<file path="src/rtl/multicycle_control.sv">
// Multi-cycle main control FSM: sequences fetch/decode/execute/memory/writeback
// and drives datapath muxes, enables and the ALU operation code.
module multicycle_control #(
    parameter bit HALT_ON_ILLEGAL = 1'b1
) (
    input  logic       clock,
    input  logic       reset,
    input  logic [3:0] opcode,
    input  logic [2:0] funct,
    input  logic       zero,
    input  logic       mem_ready,
    output logic [2:0] alu_control,
    output logic       alu_src_a,
    output logic [1:0] alu_src_b,
    output logic [1:0] pc_src,
    output logic       pc_en,
    output logic       iord,
    output logic       mem_req,
    output logic       mem_write,
    output logic       ir_write,
    output logic       reg_write,
    output logic       reg_dst,
    output logic       mem_to_reg,
    output logic       illegal,
    output logic [3:0] state
);

    typedef enum logic [3:0] {
        S_FETCH   = 4'd0,
        S_DECODE  = 4'd1,
        S_MEMADR  = 4'd2,
        S_MEMRD   = 4'd3,
        S_MEMWB   = 4'd4,
        S_MEMWR   = 4'd5,
        S_EXEC    = 4'd6,
        S_ALUWB   = 4'd7,
        S_BRANCH  = 4'd8,
        S_ADDIEX  = 4'd9,
        S_ADDIWB  = 4'd10,
        S_JUMP    = 4'd11,
        S_ILLEGAL = 4'd12
    } state_e;

    state_e     state_q, state_d;
    logic [2:0] funct_q, funct_d;
    logic       funct_legal;

    always_comb begin
        funct_legal = (funct == 3'b000) || (funct == 3'b001) || (funct == 3'b010) ||
                      (funct == 3'b110) || (funct == 3'b111);
    end

    // funct is captured in DECODE so EXEC does not depend on the IR staying stable
    always_comb begin
        funct_d = (state_q == S_DECODE) ? funct : funct_q;
    end

    always_ff @(posedge clock) begin
        if (reset) begin
            state_q <= S_FETCH;
            funct_q <= '0;
        end else begin
            state_q <= state_d;
            funct_q <= funct_d;
        end
    end

    always_comb begin
        state_d = S_FETCH;
        case (state_q)
            S_FETCH:  state_d = mem_ready ? S_DECODE : S_FETCH;
            S_DECODE: begin
                case (opcode)
                    4'b0000: state_d = funct_legal ? S_EXEC : S_ILLEGAL;
                    4'b0001,
                    4'b0010: state_d = S_MEMADR;
                    4'b0011: state_d = S_BRANCH;
                    4'b0100: state_d = S_ADDIEX;
                    4'b0101: state_d = S_JUMP;
                    default: state_d = S_ILLEGAL;
                endcase
            end
            S_MEMADR:  state_d = (opcode == 4'b0001) ? S_MEMRD : S_MEMWR;
            S_MEMRD:   state_d = mem_ready ? S_MEMWB : S_MEMRD;
            S_MEMWB:   state_d = S_FETCH;
            S_MEMWR:   state_d = mem_ready ? S_FETCH : S_MEMWR;
            S_EXEC:    state_d = S_ALUWB;
            S_ALUWB:   state_d = S_FETCH;
            S_BRANCH:  state_d = S_FETCH;
            S_ADDIEX:  state_d = S_ADDIWB;
            S_ADDIWB:  state_d = S_FETCH;
            S_JUMP:    state_d = S_FETCH;
            S_ILLEGAL: state_d = HALT_ON_ILLEGAL ? S_ILLEGAL : S_FETCH;
            default:   state_d = S_FETCH;
        endcase
    end

    always_comb begin
        alu_control = 3'b010;
        alu_src_a   = 1'b0;
        alu_src_b   = 2'b00;
        pc_src      = 2'b00;
        pc_en       = 1'b0;
        iord        = 1'b0;
        mem_req     = 1'b0;
        mem_write   = 1'b0;
        ir_write    = 1'b0;
        reg_write   = 1'b0;
        reg_dst     = 1'b0;
        mem_to_reg  = 1'b0;
        illegal     = 1'b0;
        case (state_q)
            S_FETCH: begin
                mem_req   = 1'b1;
                alu_src_b = 2'b01;
                ir_write  = mem_ready;
                pc_en     = mem_ready;
            end
            S_DECODE: alu_src_b = 2'b11;
            S_MEMADR: begin
                alu_src_a = 1'b1;
                alu_src_b = 2'b10;
            end
            S_MEMRD: begin
                iord    = 1'b1;
                mem_req = 1'b1;
            end
            S_MEMWB: begin
                reg_write  = 1'b1;
                mem_to_reg = 1'b1;
            end
            S_MEMWR: begin
                iord      = 1'b1;
                mem_req   = 1'b1;
                mem_write = 1'b1;
            end
            S_EXEC: begin
                alu_src_a   = 1'b1;
                alu_control = funct_q;
            end
            S_ALUWB: begin
                reg_write = 1'b1;
                reg_dst   = 1'b1;
            end
            S_BRANCH: begin
                alu_src_a   = 1'b1;
                alu_control = 3'b110;
                pc_src      = 2'b01;
                pc_en       = zero;
            end
            S_ADDIEX: begin
                alu_src_a = 1'b1;
                alu_src_b = 2'b10;
            end
            S_ADDIWB:  reg_write = 1'b1;
            S_JUMP: begin
                pc_src = 2'b10;
                pc_en  = 1'b1;
            end
            S_ILLEGAL: illegal = 1'b1;
            default:   alu_control = 3'b000;
        endcase
    end

    assign state = state_q;

endmodule

</file>
<file path="config.mk">
export PLATFORM = ihp-sg13g2
export DESIGN_NAME = multicycle_control
export DESIGN_NICKNAME = d
export VERILOG_FILES = /design/src/rtl/multicycle_control.sv
export SDC_FILE = /design/constraint.sdc
export NUM_CORES = 1
export LEC_CHECK = 0
export BUFFER_PORTS_ARGS = -buffer_cell sg13g2_buf_2
export CORE_AREA = 18 18 81 84
export DETAILED_ROUTE_END_ITERATION = 7
export DIE_AREA = 0 0 99 102
export SETUP_SLACK_MARGIN = 0.5
export SLEW_MARGIN = 20
export SYNTH_ARGS = -nofsm -noshare
export SYNTH_HDL_FRONTEND = slang
export SYNTH_SLANG_ARGS = --single-unit
</file>
<file path="constraint.sdc">
create_clock -name clock -period 1.5 [get_ports clock]
set_input_delay 0.075 -clock clock [delete_from_list [all_inputs] [get_ports clock]]
set_output_delay 0.075 -clock clock [all_outputs]
set_load 0.01 [all_outputs]
</file>
Word level (Yosys, flattened, before mapping)
Cells that the tools add are included.
{"block": "totals", "input_bits": 11, "out_inout_bits": 21, "register_bits": 7, "elab_cells": 57}
{"block": "classes", "n_eq_ne": 21, "n_reduce_logical": 14, "mux": 20}
{"op": "$pmux W4 S8", "count": 1}
{"op": "$eq A4 B3 Y1 const B", "count": 6}
{"op": "$eq A4 B4 Y1 const B", "count": 5}
{"op": "$pmux W4 S5", "count": 1}
{"op": "$eq A4 B2 Y1 const B", "count": 4}
{"op": "$reduce_or A11 Y1", "count": 1}
{"op": "$mux W1", "count": 10}
{"op": "$mux W3", "count": 3}
{"op": "$pmux W3 S3", "count": 1}
{"op": "$eq A4 B1 Y1 const B", "count": 2}
{"op": "$logic_not A4 Y1", "count": 2}
{"op": "$eq A3 B3 Y1 const B", "count": 2}
{"op": "$pmux W2 S3", "count": 1}
{"op": "$reduce_or A2 Y1", "count": 3}
{"op": "$reduce_or A3 Y1", "count": 2}
{"op": "$logic_or A1 B1 Y1", "count": 4}
{"op": "$mux W4", "count": 1}
{"op": "$pmux W2 S2", "count": 1}
{"op": "$reduce_or A4 Y1", "count": 1}
{"op": "$eq A3 B1 Y1 const B", "count": 1}
{"op": "$eq A3 B2 Y1 const B", "count": 1}
{"op": "$logic_not A3 Y1", "count": 1}
{"op": "$pmux W1 S3", "count": 1}

Depth between registers and ports, before layout
{"block": "depth", "depth_word": 8, "mapped_depth": 6, "mapped_depth_nobuf": 5}

Worst setup path after synthesis
No wires, ideal clock.
{"block": "synth_path", "path_type": "register -> register", "startpoint": "register state_q[0] (netlist: state[0])", "endpoint": "register state_q[1] (netlist: state[1])", "period_less_slack_ps": 1005, "arrival_time_ps": 883, "stages_incl_launch_ff": 6, "path_slack_ps": 495, "t_required_ps": 1378, "setup_ps": 122, "path_buffers": 1, "path_cell_list": "dfrbpq_1 -> buf_16 -> nand2b_2 -> nand2b_2 -> or4_1 -> a21oi_2"}
{"block": "synth_via", "elab_chain_len": 2, "elab_cells_between_ends": 9, "classes_between": "eq/ne: 7; mux: 1; reduce/logical: 1"}
{"item": "start, declared", "line_no": "44", "source": "state_e state_q, state_d;"}
{"item": "start signal, assigned", "line_no": "63", "source": "state_q <= state_d;"}
{"item": "$eq A4 B4 Y1, or another cell as far along", "line_no": "70", "source": "case (state_q)"}
{"item": "$pmux W4 S8 *", "line_no": "70"}
Every way passes the cells marked *; elsewhere a longest branch is shown, timed or not.
A chain may end at the register's enable or synchronous reset.

Worst setup path in the final report
{"block": "layout_path", "startpoint": "register state_q[2] (netlist: state[2])", "endpoint": "output alu_control[2]"}
{"block": "layout_via", "elab_chain_len": 3, "elab_cells_between_ends": 15, "classes_between": "eq/ne: 12; mux: 1; reduce/logical: 2"}
{"item": "$eq A4 B1 Y1, or another cell as far along", "line_no": "112", "source": "case (state_q)"}
{"item": "$reduce_or A11 Y1 (no line)"}
{"item": "$pmux W3 S3 *", "line_no": "112"}
{"item": "end, declared", "line_no": "12", "source": "output logic [2:0] alu_control,"}
Marks and branches as above.

==> impl_metrics.toml <==
[floorplan]
coreArea_um2 = 4010
core.rowCount = 17
dieArea_um2 = 10100
die_x_um = 99
taps = 0
fp.dieH_um = 102
start_util_pct = 33.6
io_pins = 32

[routing]
wl_per_cell_um = 22.3
drt-total-wl_mm = 3.87
ant_nets = 0
vias = 974
drt_first_iter_violations = 86
avgViaCountPerCell = 5.63
drtPass1Iterations = 4
drc_errors = 0

[hold_path]
min_from = "reset"
whs_endpoint = "funct_q[0]"
hp-class = "in -> reg"
whs_path_depth = 2

[finish]
fin_nets = 185
fin_util_pct = 49.5
design_area_um2 = 1990
drive_gt1_share_pct = 39.9
areaGrowthSynthToFinish_pct = 47.4
fin_cells = 173
n_antenna_cell = 0

[outcome]
status = "completed"

[placement]
numPortBuffers = 31
dp_cells = 144
gp_congestion = 0.476
place_ws_ns = 0.410
placed_cell_area_um2 = 1630
hpwl_mm = 2.78

[grt]
grt-ovfl-total = 0
metal4_usage_pct = 0
grtUsagemetal2_pct = 13.7
grt_pass1_wl_mm = 5.62
grt_start_max_net_pins = 9
grt_use_total_pct = 4.95
use_metal3_pct = 6.80
first_global_vias = 874
busiest_layer = "Metal2"
antenna_found_initial = 0

[cts]
clockBufferDepth = 2
cts.sinks = 7
postCtsHoldBufs = 0
clk_pin_slew_ns = 0.05
cts_tree = "built"
clk-insertion-delay-late_ns = 0.15
htreeDepth = 1
cts_root_buf = "buf_2"
cts_buffers = 3

[flow_run]
cap_viol_max_count = 0

[worst_setup_path]
cp.required_ns = 1.42
startpoint_type = "flop"
worstPathArrival_ns = 0.92
worstReg2RegEnd = "state[0]"
path_class = "reg -> out"
reg2reg_from = "state[1]"
reg2reg_slack_ns = 0.52
rr_worst_depth = 6
worst-path-max-fanout = 8
endpoint_kind = "output port"

[logic_synthesis]
ys_ff_latch = 7
synth_area_leaders = "dfrbpq_1 25%, a21oi_1 10%, nand2b_1 6.1%, nor2_1 5.9%, mux2_1 5.4%"
synth_cell_types = 29
syn_area_um2 = 1350
synth.most_common_cell = "a21oi_1"
avgSynthCellArea_um2 = 12.7
syn_inst = 106
synth.top_cell.area_share_pct = 25.4
synth_common_cells = "15 x a21oi_1, 11 x nor2_1, 9 x nand2b_1"
postSynth.topFlopCell = "dfrbpq_1"
seq_area_frac_synth_pct = 25.4
yosys_warnings = 1
yosys.area.top_type = "dfrbpq_1"

[timing]
drv_fanout = 0
setup_violations = 0
slew_viol_final = 0
rsz0062_at_grt = "yes"
finalCritPeriodShare_pct = 66.6
worstMarginPinSlew_ns = 0.151
fin_tns_setup_ns = 0
fmax_ghz = 1.00
setup_slack_ns = 0.501
finalHoldViolCount = 0
slew_headroom_pct = 94.0
period_minus_slack_ns = 0.999
finClkSkew_ns = 0.00267
worst_hold_slack_ns = 0.0544

[pwr]
p_total_mw = 0.813
ir_worst_vdd_v = 0.00373
p_per_area_nw_per_um2 = 409
p_leak_nw = 136
-- cells by family after synthesis --
kind of cell,share of synthesized area [%]
simple gates,41.9
compound gates,16.1
buf+inv,8.48
flops,25.4
mux,5.38
xor+xnor,2.15
other cells,0.538
-- sequential cells by signal (all words and copies together), names as in the netlist --
register and count:
state 4, funct_q 3
-- metal layers --
| metal | up-vias | share of wire, % | wire, um |
|---|---|---|---|
| Metal1 | 494 | - | - |
| Metal2 | 438 | 55 | 2110 |
| Metal3 | 42 | 39 | 1500 |
| Metal4 | 0 | 6.4 | 249 |
| Metal5 | - | 0 | 0 |
-- how the worst max path moves through the flow --
| stage | start | end | slack (ns) | depth (start not counted) |
|---|---|---|---|---|
| floorplan | state[1] | state[1] | 0.53 | 4 |
| global placement | state[0] | state[3] | 0.43 | 6 |
| detailed placement | state[0] | state[3] | 0.41 | 6 |
| CTS | state[2] | mem_req | 0.48 | 6 |
| global route | state[2] | alu_control[2] | 0.43 | 5 |
| finish | state[2] | alu_control[2] | 0.50 | 5 |
-- power breakdown --
group          switching [mW]  internal [mW]  total, mW
Clock                  0.0453         0.0415     0.0869
Combinational           0.207          0.213      0.420
Sequential             0.0181          0.288      0.306
Total                   0.271          0.542      0.813
-- cell usage in the layout, fill, tap and decap left out --
master	Yosys	final
a21oi_1	15	10
a21oi_2	1	6
a22oi_1	2	2
and2_1	2	2
and3_1	3	3
buf_1	2	22
buf_2	1	38
buf_4	2	4
buf_8	0	2
dfrbpq_1	7	3
dfrbpq_2	0	4
inv_1	3	4
mux2_1	4	4
nand2_1	5	5
nand2b_1	9	8
nand2b_2	3	4
nand3_1	3	3
nand3b_1	1	1
nand4_1	1	1
nor2_1	11	9
nor2_2	2	4
nor2b_1	8	6
nor2b_2	0	2
nor3_1	7	4
nor3_2	0	3
o21ai_1	5	5
or2_1	2	1
or2_2	1	2
or4_1	2	2
tiehi	1	7
xnor2_1	1	1
xor2_1	1	1
-- layout make-up --
class	count	area, um2
clock buffers	3	27.2
clock inverters	1	5.44
fillers	258	2020
inverters	3	16.3
multi-input cells	89	954
flip-flops and latches	7	350
tie cells	7	50.8
repair buffers	63	582
-- worst max-delay path: stages, from the launching register on --
cell      delay [ns]
dfrbpq_2        0.21
buf_4           0.11
nand2b_2        0.13
or2_1           0.13
a21oi_1         0.08
buf_2           0.10
-- repair_timing --
| action | CTS | global route |
|---|---|---|
| resized for setup | 8 | 24 |
| setup buffers | 8 | 17 |
| pin swaps | 2 | 8 |
| endpoints found under the setup margin | 12 | 20 |
Note: power is estimated with default switching activity, not from simulation.
